$ cat config.mk
export PLATFORM = asap7
export DESIGN_NAME = aes_enc_ctrl
export DESIGN_NICKNAME = d
export VERILOG_FILES = /design/src/rtl/aes_enc_ctrl.sv
export SDC_FILE = /design/constraint.sdc
export NUM_CORES = 1
export LEC_CHECK = 0
export BUFFER_PORTS_ARGS = -buffer_cell BUFx2_ASAP7_75t_R
export CORE_MARGIN = 2
export CORE_UTILIZATION = 40
export CORNER = TC
export CTS_BUF_LIST = BUFx4_ASAP7_75t_R BUFx8_ASAP7_75t_R
export DETAILED_ROUTE_END_ITERATION = 7
export PLACE_DENSITY = 0.58
export SLEW_MARGIN = 20
export SYNTH_ARGS = -nofsm -noshare
export SYNTH_HDL_FRONTEND = slang
export SYNTH_SLANG_ARGS = --single-unit
$ cat constraint.sdc
# times in ps, capacitances in fF
create_clock -name clk -period 660 [get_ports clk]
set_input_delay 66 -clock clk [delete_from_list [all_inputs] [get_ports clk]]
set_output_delay 66 -clock clk [all_outputs]
set_load 0.5 [all_outputs]
$ cat src/rtl/aes_enc_ctrl.sv
// AES-128 encryption sequencer: key-expansion handshake, block accept,
// 11-step round sequencing and ciphertext return. Control only, no datapath.
//
// Ports:
//   clk, rst            clock, synchronous active-high reset
//   key_load            request expansion of a new key
//   kexp_start          one-cycle pulse restarting the key schedule
//   key_ready           expanded-key bus valid
//   in_valid/in_ready   plaintext handshake
//   state_load          capture plaintext (same cycle as accept)
//   round_req/round_ack round step handshake with the datapath
//   round_op            0 AddRoundKey, 1 full round, 2 final round
//   round_idx           round-key index 0..NR
//   out_valid/out_ready ciphertext handshake
//   busy                not IDLE and not READY
//   key_err             sticky key-expansion timeout flag
module aes_enc_ctrl #(
  parameter int NR          = 10,
  parameter int KEY_TIMEOUT = 1023
) (
  input  logic       clk,
  input  logic       rst,
  input  logic       key_load,
  output logic       kexp_start,
  input  logic       key_ready,
  input  logic       in_valid,
  output logic       in_ready,
  output logic       state_load,
  output logic       round_req,
  input  logic       round_ack,
  output logic [1:0] round_op,
  output logic [3:0] round_idx,
  output logic       out_valid,
  input  logic       out_ready,
  output logic       busy,
  output logic       key_err
);

  localparam int CW = $clog2(KEY_TIMEOUT + 1);

  localparam logic [2:0] S_IDLE  = 3'd0;
  localparam logic [2:0] S_KEXP  = 3'd1;
  localparam logic [2:0] S_READY = 3'd2;
  localparam logic [2:0] S_RUN   = 3'd3;
  localparam logic [2:0] S_STEP  = 3'd4;
  localparam logic [2:0] S_OUT   = 3'd5;

  localparam logic [3:0]    IDX_LAST = 4'(NR);
  localparam logic [CW-1:0] CNT_LAST = CW'(KEY_TIMEOUT - 1);
  localparam logic [CW-1:0] CNT_SKIP = CW'(2);

  logic [2:0]    state;
  logic [CW-1:0] cnt;
  logic          key_valid;
  logic          pend_key;
  logic          key_req;

  assign key_req    = key_load | pend_key;
  assign in_ready   = (state == S_READY) & key_valid & ~key_req;
  assign state_load = in_ready & in_valid;
  assign round_req  = (state == S_RUN);
  assign out_valid  = (state == S_OUT);
  assign busy       = (state != S_IDLE) & (state != S_READY);

  always_comb begin
    round_op = 2'd1;
    if (round_idx == 4'd0)
      round_op = 2'd0;
    else if (round_idx == IDX_LAST)
      round_op = 2'd2;
  end

  always_ff @(posedge clk) begin
    if (rst) begin
      state      <= S_IDLE;
      cnt        <= '0;
      key_valid  <= 1'b0;
      key_err    <= 1'b0;
      pend_key   <= 1'b0;
      kexp_start <= 1'b0;
      round_idx  <= 4'd0;
    end else begin
      kexp_start <= 1'b0;
      case (state)
        S_IDLE: begin
          if (key_load) begin
            kexp_start <= 1'b1;
            key_err    <= 1'b0;
            cnt        <= '0;
            state      <= S_KEXP;
          end
        end
        S_KEXP: begin
          // key_ready may still be high from the previous key for
          // the first two cycles, so it is only trusted from cnt 2
          if (key_load) begin
            kexp_start <= 1'b1;
            cnt        <= '0;
          end else if (key_ready && cnt >= CNT_SKIP) begin
            key_valid <= 1'b1;
            state     <= S_READY;
          end else if (cnt == CNT_LAST) begin
            key_err   <= 1'b1;
            key_valid <= 1'b0;
            cnt       <= '0;
            state     <= S_IDLE;
          end else begin
            cnt <= cnt + 1'b1;
          end
        end
        S_READY: begin
          if (key_req) begin
            kexp_start <= 1'b1;
            key_err    <= 1'b0;
            pend_key   <= 1'b0;
            key_valid  <= 1'b0;
            cnt        <= '0;
            state      <= S_KEXP;
          end else if (state_load) begin
            round_idx <= 4'd0;
            state     <= S_RUN;
          end
        end
        S_RUN: begin
          if (key_load)
            pend_key <= 1'b1;
          if (round_ack) begin
            if (round_idx == IDX_LAST) begin
              state <= S_OUT;
            end else begin
              round_idx <= round_idx + 4'd1;
              state     <= S_STEP;
            end
          end
        end
        S_STEP: begin
          // one idle cycle forces a fresh req rising edge per step
          if (key_load)
            pend_key <= 1'b1;
          state <= S_RUN;
        end
        S_OUT: begin
          if (key_load)
            pend_key <= 1'b1;
          if (out_ready)
            state <= S_READY;
        end
        default: state <= S_IDLE;
      endcase
    end
  end

endmodule

**Yosys cells after proc, flatten, opt, wreduce, memory -nomap -nowiden**

Index checks and enable logic that the tools add are counted.

- $add $sub $neg: 2
- Multiply operators: 0
- Div/mod/pow operators: 0
- Order comparisons: 1
- Equality and inequality tests: 22
- Shift-type cells: 0
- Multiplexer cells: 38
- Bitwise operators: 6
- Reductions and logical operators: 16

Operators by type and width:

| kind | number |
|---|---|
| 10-bit two-way mux | 5 |
| 10-bit one-hot mux with 3 select lines | 1 |
| 3-bit two-way mux | 8 |
| 3-bit one-hot mux with 6 select lines | 1 |
| 4-bit two-way mux | 4 |
| 2-bit != test, second input constant | 8 |
| 1-bit two-way mux | 12 |
| 6-bit AND reduction | 2 |
| 10-bit by 1-bit adder with 10-bit output, second input constant | 1 |
| 10-bit == test, second input constant | 1 |
| 10-bit by 2-bit >= comparator with 1-bit output, second input constant | 1 |
| 3-bit != test, second input constant | 3 |
| 4-bit one-hot mux with 2 select lines | 1 |
| 4-bit AND reduction | 2 |
| 3-bit by 2-bit == test with 1-bit output, second input constant | 2 |
| 3-bit == test, second input constant | 2 |
| 2-bit by 1-bit != test with 1-bit output, second input constant | 3 |
| 1-bit one-hot mux with 2 select lines | 3 |
| 2-bit nonzero test | 3 |
| 3-bit nonzero test | 2 |
| 5-bit AND reduction | 1 |
| 4-bit by 1-bit adder with 4-bit output, second input constant | 1 |
| 1-bit bitwise AND | 4 |
| 4-bit == test, second input constant | 1 |
| other kinds (12) | 13 |

- Register bits after elaboration: 21
- Bits in latches: 0
- Memory bits (writable): 0
- Bits in read-only memories: 0
- Memories kept: 0

**Logic depth before layout (Yosys ltp)**

Gate-level depths: netlist of run 1.

- Depth in word-level cells: 7
- Mapped depth: 7
- Gate-level depth less buffers: 6

**Worst setup path after synthesis of run 1**

Ideal clock, no wire load.

- Path type: register -> register
- From: register cnt[4]
- To: register state[2]
- Library setup time: 19.6 ps
- Data arrival time: 272.0 ps
- Data required time: 640.4 ps
- Path slack: 368.4 ps
- Cell stages (with the launch flop): 7
- Period minus slack after synthesis: 291.6 ps
- Cell sequence: DFFHQNx1 -> OR5x1 -> OR5x1 -> AND3x2 -> AOI21x1 -> AND5x1 -> AO21x1

- Word-level cells in the longest chain between the ends: 5
- Elaborated cells between the ends (all ways): 8

Ends and longest elaborated chain:

| element | line | text |
|---|---|---|
| start, declared | 53 | `logic [CW-1:0] cnt;` |
| start signal, assigned | 108 | `cnt <= cnt + 1'b1;` |
| 10-bit by 2-bit >= comparator with 1-bit output | 99 | `end else if (key_ready && cnt >= CNT_SKIP) begin` |
| 1-bit logical AND | 99 |  |
| 3-bit two-way mux | 99 |  |
| 3-bit two-way mux | 96 | `if (key_load) begin` |
| 3-bit one-hot mux with 6 select lines | 84 | `case (state)` |
| end signal, assigned | 90 | `state <= S_KEXP;` |
| end signal, assigned | 101 | `state <= S_READY;` |
| end signal, assigned | 106 | `state <= S_IDLE;` |
| end, declared | 52 | `logic [2:0] state;` |

Several ways; a longest one is shown, not always the timed one. The select of a mux whose other input is x is not followed.
A chain may end at the register's enable or synchronous reset.

**Worst setup path after layout of run 1**

- From: register state[2]
- To: output port state_load

- Word-level cells in the longest chain between the ends: 4

Ends and longest elaborated chain:

| element | line | text |
|---|---|---|
| start signal, assigned | 75 | `state <= S_IDLE;` |
| start signal, assigned | 90 |  |
| start signal, assigned | 101 |  |
| 3-bit by 2-bit == test with 1-bit output | 59 | `assign in_ready = (state == S_READY) & key_valid & ~key_req;` |
| 1-bit bitwise AND (2 in series) | 59 |  |
| 1-bit bitwise AND | 60 | `assign state_load = in_ready & in_valid;` |
| end, declared | 28 | `output logic state_load,` |

Every way passes these cells.

==> qor.yml, run 1 <==
status:
  status: "complete, no violations"
yosys:
  seq_area_frac_synth_pct: 30.4
  synth_xor_xnor_area_share_pct: 0
  yosysTopAreaCellShare_pct: 30.4
  synth_fa_ha_area_share_pct: 0
  synth-simple-area-share_pct: 28.3
  syn_area_per_cell_um2: 0.110
  synth_comb_area_leader: "compound AO/OA/AOI/OAI gates"
  yosysTopAreaCell: "DFFHQNx1"
  synth-compound-area-share_pct: 29.9
  netlist_area_um2: 20.2
  yosysWarnings: 1
  syn_nets: 191
  syn_inst: 184
  ys_seq_elements: 21
  yosysUniqueCellTypes: 23
  yosys-top-cells-area: "DFFHQNx1, INVx1, AO21x1"
cts:
  path_clk_slew_ps: 24
  cts_resized: 0
  cts-root-buf: "BUFx4"
  cts_buffers: 3
  cts_setup_buffers: 0
  clk_path_buf_depth: 2
  insertion_delay_ps: 53
  htreeDepth: 1
  hold_buffers: 0
  cts_tree: "built"
  cts.sinks: 21
place:
  dpl.cell_count: 243
  gp_congestion: 0.534
  preCtsSetupSlack_ps: 323
  dp_hpwl_um: 314
  port_buffers: 19
final_layout:
  multi_input_area_um2: 11.7
  stdcell_count: 247
  antenna_cells: 0
  nFillCells: 258
  post-route-util_pct: 47.8
  area_growth_pct: 12.5
  drive_above_1_share_pct: 25.9
  register_area_um2: 6.12
  nets: 205
detailed_routing:
  antenna_left: 0
  vias: 1692
  drt_first_pass_iters: 4
  drc_errors: 0
  wire_per_inst_um: 1.66
  drt_iter0_drc: 65
  viasPerCell: 6.85
  totalWireLength_um: 411
sta:
  period_needed_ps: 392
  finalHoldViolations: 0
  setup_viol_count_final: 0
  tightestPinTransition_ps: 125
  setup_slack_ps: 268
  fmax_ghz: 2.55
  slew_headroom_pct: 60.9
  slew_viol_final: 0
  skew_ps: 2.65
  hold_ws_ps: 41.9
  period_share_pct: 59.4
  final.setup.tns_ps: 0
  grt_setup_unrepaired: "false"
worst_setup_path:
  required_ps: 594
  crit_type: "reg -> out"
  startpoint_type: "register"
  worstPathMaxFanout: 13
  end_kind: "primary output"
  critPathArrivalTime_ps: 326
floorplanning:
  die-area_um2: 123
  start_util_pct: 42.5
  die_y_um: 11.1
  fp-row-count: 25
  pin_count: 20
  dieWidth_um: 11.1
  core_area_um2: 47.4
power_and_ir_drop:
  leakage_nw: 20.0
  powerDensity_nw_per_um2: 5930
  ir_drop_mv: 1.21
min_path:
  hold_path.class: "in -> reg"
global_routing:
  overflow: 0
  grt_pass1_wl_um: 659
  grt_start_max_net_pins: 22
  grt_usage_pct: 3.99
  grt_pass1_vias: 1500
job:
  drv_cap: 0
==> cells by family after synthesis <==
| group | after synthesis |
|---|---|
| flip-flops | 21 |
| buffers and inverters | 46 |
| AO/OA/AOI/OAI | 55 |
| AND/OR/NAND/NOR | 62 |
==> synthesized netlist by cell type (all sizes together) <==
master,number
OR3,11
AND4,4
BUF,10
AOI221,1
AO31,1
AOI21,6
AND5,1
OA21,13
INV,36
OR4,4
OR2,3
NOR2,8
AND3,16
AO32,8
AO21,16
NAND2,7
DFFHQN,21
AOI211,1
AND2,4
OA211,6
OR5,4
OAI21,3
==> registers in the layout (all words and copies together) (netlist names) <==
signal,cells
cnt,10
kexp_start,1
key_err,1
key_valid,1
pend_key,1
round_idx,4
state,3
==> where the power goes <==
part	total, mW	switching, mW	internal [mW]
registers	0.0524	0.00792	0.0444
clock network	0.0226	0.0116	0.0109
logic	0.0596	0.0305	0.0291
==> routing by layer <==
| metal | routed length, µm | track usage, % |
|---|---|---|
| M5 | 18 | 1.24 |
| M4 | 46 | 1.40 |
| M2 | 154 | 9.02 |
| M6 | 0 | 0 |
| M7 | 0 | 0 |
| M3 | 193 | 7.65 |
==> path summary, 6_finish.rpt <==
path              startpoint            to  slack (ps)  cells past startpoint
hold reg to reg      key_err       key_err          58                      1
setup / recovery    state[2]    state_load         268                      5
hold / removal           rst  round_idx[2]          42                      2
setup reg to reg    state[2]        cnt[2]         321                      6
==> metrics by stage <==
step / area (µm²) / total power [mW]
finish: 22.7 / 0.135
global route: 22.7 / 0.139
CTS: 22.7 / 0.135
detailed placement: 22.3 / 0.113
global placement: 22.3 / 0.113
floorplan: 20.1 / 0.106
==> final cells by class <==
cell class                      count  area share (%)
Multi-Input combinational cell    117            51.7
Timing Repair Buffer               19            6.11
Tap cell                           50            6.43
Inverter                           36            6.95
Sequential cell                    21            27.0
Clock buffer                        4            1.80
==> worst max-delay path, cell delays in order (launching register included) <==
cell and delay (ps):
DFFHQNx1 94, INVx1 33, OR5x1 67, OR3x1 44, INVx1 12, BUFx2 19
==> cell usage in the layout (no fill, tap or decap), types with 6 or more instances in the layout <==
| cell | count |
|---|---|
| OA211x2 | 6 |
| AND3x1 | 15 |
| OA21x2 | 13 |
| NAND2x1 | 7 |
| DFFHQNx1 | 21 |
| AO21x1 | 16 |
| AOI21x1 | 6 |
| NOR2x1 | 8 |
| INVx1 | 36 |
| BUFx2 | 19 |
| OR3x1 | 11 |
| AO32x1 | 8 |
(Power assumes the default switching activity.)
==> inputs of run 2 (changes only) <==
PLACE_DENSITY = 0.61   (was 0.58)
clock period = 360 ps   (was 660 ps; I/O delays follow)
==> qor.yml, run 2 (synthesized netlist as in run 1, its figures left out) <==
status:
  status: "complete, no violations"
final_layout:
  nFillCells: 274
  layout_commonest_cell: "INVx1"
  regMostFlops: "cnt"
  multi_input_area_um2: 11.7
  largest_reg_flops: 10
  drive_above_1_share_pct: 27.1
  antenna_cells: 0
  nets: 207
  reg.largest.list: "cnt (10), round_idx (4), state (3)"
  post-route-util_pct: 48.2
  stdcell_count: 249
  area_growth_pct: 13.5
  register_area_um2: 6.14
  final_cell_mix: "INVx1, DFFHQNx1, BUFx2"
power_and_ir_drop:
  seqPwrFrac_pct: 36.3
  finalPower_mw: 0.250
  p_comb_share_pct: 47.0
  swShare_pct: 37.0
  switchingPower_mw: 0.0923
  clockPowerShare_pct: 16.7
  ir_drop_mv: 2.19
  cellInternalPower_mw: 0.157
  powerDensity_nw_per_um2: 10900
  leakage_nw: 20.4
sta:
  grt_setup_unrepaired: "false"
  tightestPinTransition_ps: 129
  period_needed_ps: 342
  period_share_pct: 95.0
  skew_ps: 3.15
  fmax_ghz: 2.92
  hold_ws_ps: 12.2
  slew_viol_final: 0
  final.setup.tns_ps: 0
  finalHoldViolations: 0
  slew_headroom_pct: 59.5
  setup_viol_count_final: 0
place:
  port_buffers: 19
  dpl.cell_count: 245
  dp_hpwl_um: 319
  gp_congestion: 0.538
worst_setup_path:
  end_kind: "primary output"
  startpoint_type: "register"
  critPathArrivalTime_ps: 306
  endpoint: "state_load"
  startpoint: "state[2]"
  reg2reg_depth: 6
  worstPathMaxFanout: 12
  ff2ff_setup_slack_ps: 44
  timing.rr.end: "cnt[2]"
  crit_type: "reg -> out"
  required_ps: 324
  timing.rr.start: "cnt[4]"
detailed_routing:
  antenna_left: 0
  drc_errors: 0
  totalWireLength_um: 423
  drt_iter0_drc: 30
  drt_first_pass_iters: 4
  wire_per_inst_um: 1.70
  viasPerCell: 6.55
  vias: 1632
floorplanning:
  die-area_um2: 123
  fp-row-count: 25
  dieWidth_um: 11.1
  core_area_um2: 47.4
  start_util_pct: 42.5
  pin_count: 20
  die_y_um: 11.1
cts:
  cts_buffers: 3
  htreeDepth: 1
  cts-root-buf: "BUFx4"
  clk_path_buf_depth: 2
  cts_setup_buffers: 0
  cts_tree: "built"
  insertion_delay_ps: 53
  hold_buffers: 0
  cts.sinks: 21
  path_clk_slew_ps: 23
global_routing:
  grt_pass1_vias: 1483
  grt_usage_pct: 4.08
  grt_pass1_wl_um: 671
  overflow: 0
  grt_start_max_net_pins: 22
job:
  drv_cap: 0
min_path:
  min_path_cells: 2
  hold_path.class: "in -> reg"
## run 2: cell count changes in the layout (fill, tap and decap cells not counted)
cell / delta
BUFx3: +2
DFFHQNx2: +1
DFFHQNx1: -1
## run 2: layer usage
metal | track usage, % | wire [µm] | vias to the layer above
M2 | 9.13 | 177 | 863
M4 | 1.17 | 30 | 9
M1 | - | - | 674
M7 | 0 | 0 | -
M3 | 8.39 | 209 | 86
M6 | 0 | 0 | 0
M5 | 0.872 | 7 | 0
## run 2: through the flow
| stage | cell area, µm² | worst slack [ps] |
|---|---|---|
| 5_1_grt | 22.9 | 10.1 |
| 3_5_place_dp | 22.4 | 50.6 |
| 6_report | 22.9 | 18.1 |
| 4_1_cts | 22.8 | 7.57 |
| 3_3_place_gp | 22.4 | 56.0 |
| 2_1_floorplan | 20.1 | 68.4 |
## run 2: critical path: stages (launching register included)
cell and delay (ps):
DFFHQNx1 59, BUFx3 33, INVx1 21, OR5x1 65, OR3x1 44, INVx1 12
BUFx2 18
## run 2: how the worst min path moves through the flow
stage / start / end / slack (ps)
final: rst / round_idx[2] / 12
after global routing: rst / round_idx[2] / 13
after CTS: rst / round_idx[2] / 12
after detailed placement: key_err / key_err / 59
after global placement: key_err / key_err / 59
after floorplan: key_err / key_err / 56
## run 2: power by group through the flow
stage,Clock [mW],Sequential [mW],Combinational [mW]
final,0.0416,0.0907,0.117
after detailed placement,0,0.0935,0.117
after floorplan,0,0.0896,0.105
after CTS,0.0422,0.0904,0.117
after global routing,0.0446,0.0914,0.124
after global placement,0,0.0933,0.116
## run 2: cell type report
| cell class | count | area share (%) |
|---|---|---|
| clock buffers | 4 | 1.79 |
| flip-flops and latches | 21 | 26.8 |
| well taps | 50 | 6.38 |
| multi-input cells | 117 | 51.3 |
| inverters | 36 | 6.89 |
| repair buffers | 21 | 6.82 |
## run 2: timing repair
item                       4_1_cts  5_1_grt
setup endpoints to repair        0        1
hold endpoints to repair         0        0
gates resized for setup          0        1
==> inputs of run 3 (changes only) <==
MAX_ROUTING_LAYER = M5   (was not set)
==> qor.yml, run 3 (synthesized netlist as in run 1, its figures left out) <==
floorplanning:
  dieWidth_um: 11.1
  pin_count: 20
  die-area_um2: 123
  core_area_um2: 47.4
  fp-row-count: 25
  die_y_um: 11.1
  start_util_pct: 42.5
sta:
  fmax_ghz: 2.91
  grt_setup_unrepaired: "false"
  setup_viol_count_final: 0
  finalHoldViolations: 0
  skew_ps: 2.92
  tightestPinTransition_ps: 129
  period_share_pct: 95.3
  setup_slack_ps: 16.7
  slew_headroom_pct: 59.8
  final.setup.tns_ps: 0
  period_needed_ps: 343
  hold_ws_ps: 11.9
  slew_viol_final: 0
worst_setup_path:
  cpPeakStageDelay_ps: 65
  path_buf_inv: 4
  crit_top_cell: "INVx1"
  end_kind: "primary output"
  crit_type: "reg -> out"
  path_delay_family: "simple AND/OR/NAND/NOR gates"
  worstPathMaxFanout: 12
  cp_slowest_cell: "OR5x1"
  worstPathCellList: "BUFx3 > INVx1 > OR5x1 > OR3x1 > INVx1 > BUFx2"
  startpoint_type: "register"
  required_ps: 324
  critPathArrivalTime_ps: 307
cts:
  clk_path_buf_depth: 2
  cts_resized: 0
  cts_tree: "built"
  cts_setup_buffers: 0
  htreeDepth: 1
  hold_buffers: 0
  cts_buffers: 3
  cts-root-buf: "BUFx4"
  insertion_delay_ps: 53
  cts.sinks: 21
  path_clk_slew_ps: 25
final_layout:
  layout_commonest_cell: "INVx1"
  reg.largest.list: "cnt (10), round_idx (4), state (3)"
  post-route-util_pct: 48.2
  antenna_cells: 0
  area_growth_pct: 13.2
  largest_reg_flops: 10
  regMostFlops: "cnt"
  final_area_um2: 22.8
  drive_above_1_share_pct: 27.1
  final_cell_mix: "INVx1, DFFHQNx1, BUFx2"
  nets: 207
place:
  preCtsSetupSlack_ps: 53.6
  gp_congestion: 0.595
  post_dp_cell_area_um2: 22.4
  dp_hpwl_um: 323
  port_buffers: 19
detailed_routing:
  wire_per_inst_um: 1.66
  wl_m2_um: 175
  drt_iter0_drc: 48
  totalWireLength_um: 413
  m4WireLength_um: 24
  vias: 1598
  drt_first_pass_iters: 4
  wl_m3_um: 205
  drc_errors: 0
  antenna_left: 0
  viasPerCell: 6.42
power_and_ir_drop:
  powerDensity_nw_per_um2: 10800
  ir_drop_mv: 2.19
  leakage_nw: 20.3
min_path:
  hold_path.class: "in -> reg"
job:
  drv_cap: 0
global_routing:
  grt_pass1_vias: 1482
  grt_pass1_wl_um: 675
  grt_usage_pct: 5.34
  grt_start_max_net_pins: 22
  overflow: 0
status:
  status: "complete, no violations"
## run 3: cell types whose count changed in the layout (fill, tap and decap cells not counted), sizes merged
cell	previous run	this run
BUF	25	24
INV	36	37
## run 3: worst paths after layout
check | endpoint | slack (ps) | cells after the start | from
max reg2reg | cnt[2] | 51 | 6 | cnt[4]
min | round_idx[2] | 12 | 2 | rst
min reg2reg | key_err | 59 | 1 | key_err
max | state_load | 17 | 6 | state[2]
## run 3: cell type report
type	instances	area [µm²]
clock buffer	3	0.306
clock inverter	1	0.0583
multi-input combinational	117	11.7
fill	265	24.6
tap	50	1.46
timing repair buffer	21	1.56
sequential	21	6.14
inverter	36	1.57
## run 3: power by group
part | internal [mW] | switching, mW
clock | 0.0159 | 0.0228
sequential | 0.0818 | 0.00884
combinational | 0.0555 | 0.0619
## run 3: stage by stage
stage / total power, mW / std cells
after floorplan: 0.194 / 184
final: 0.247 / 249
after global routing: 0.256 / 249
after global placement: 0.210 / 245
after detailed placement: 0.211 / 245
after CTS: 0.247 / 249
## run 3: layer usage
| metal | up-vias | global-route usage [%] | part of all wire, % |
|---|---|---|---|
| M7 | - | - | 0 |
| M6 | 0 | - | 0 |
| M5 | 0 | 1.07 | 1.9 |
| M4 | 11 | 1.01 | 5.8 |
| M3 | 70 | 8.52 | 50 |
| M2 | 843 | 9.12 | 42 |
| M1 | 674 | - | - |
## run 3: worst register-to-register path, stage delays in order, from the launching register on
cell	delay, ps
DFFHQNx1	68
OR5x1	56
OR5x1	57
AND3x1	41
AND2x2	40
AND4x1	24
OA21x2	23
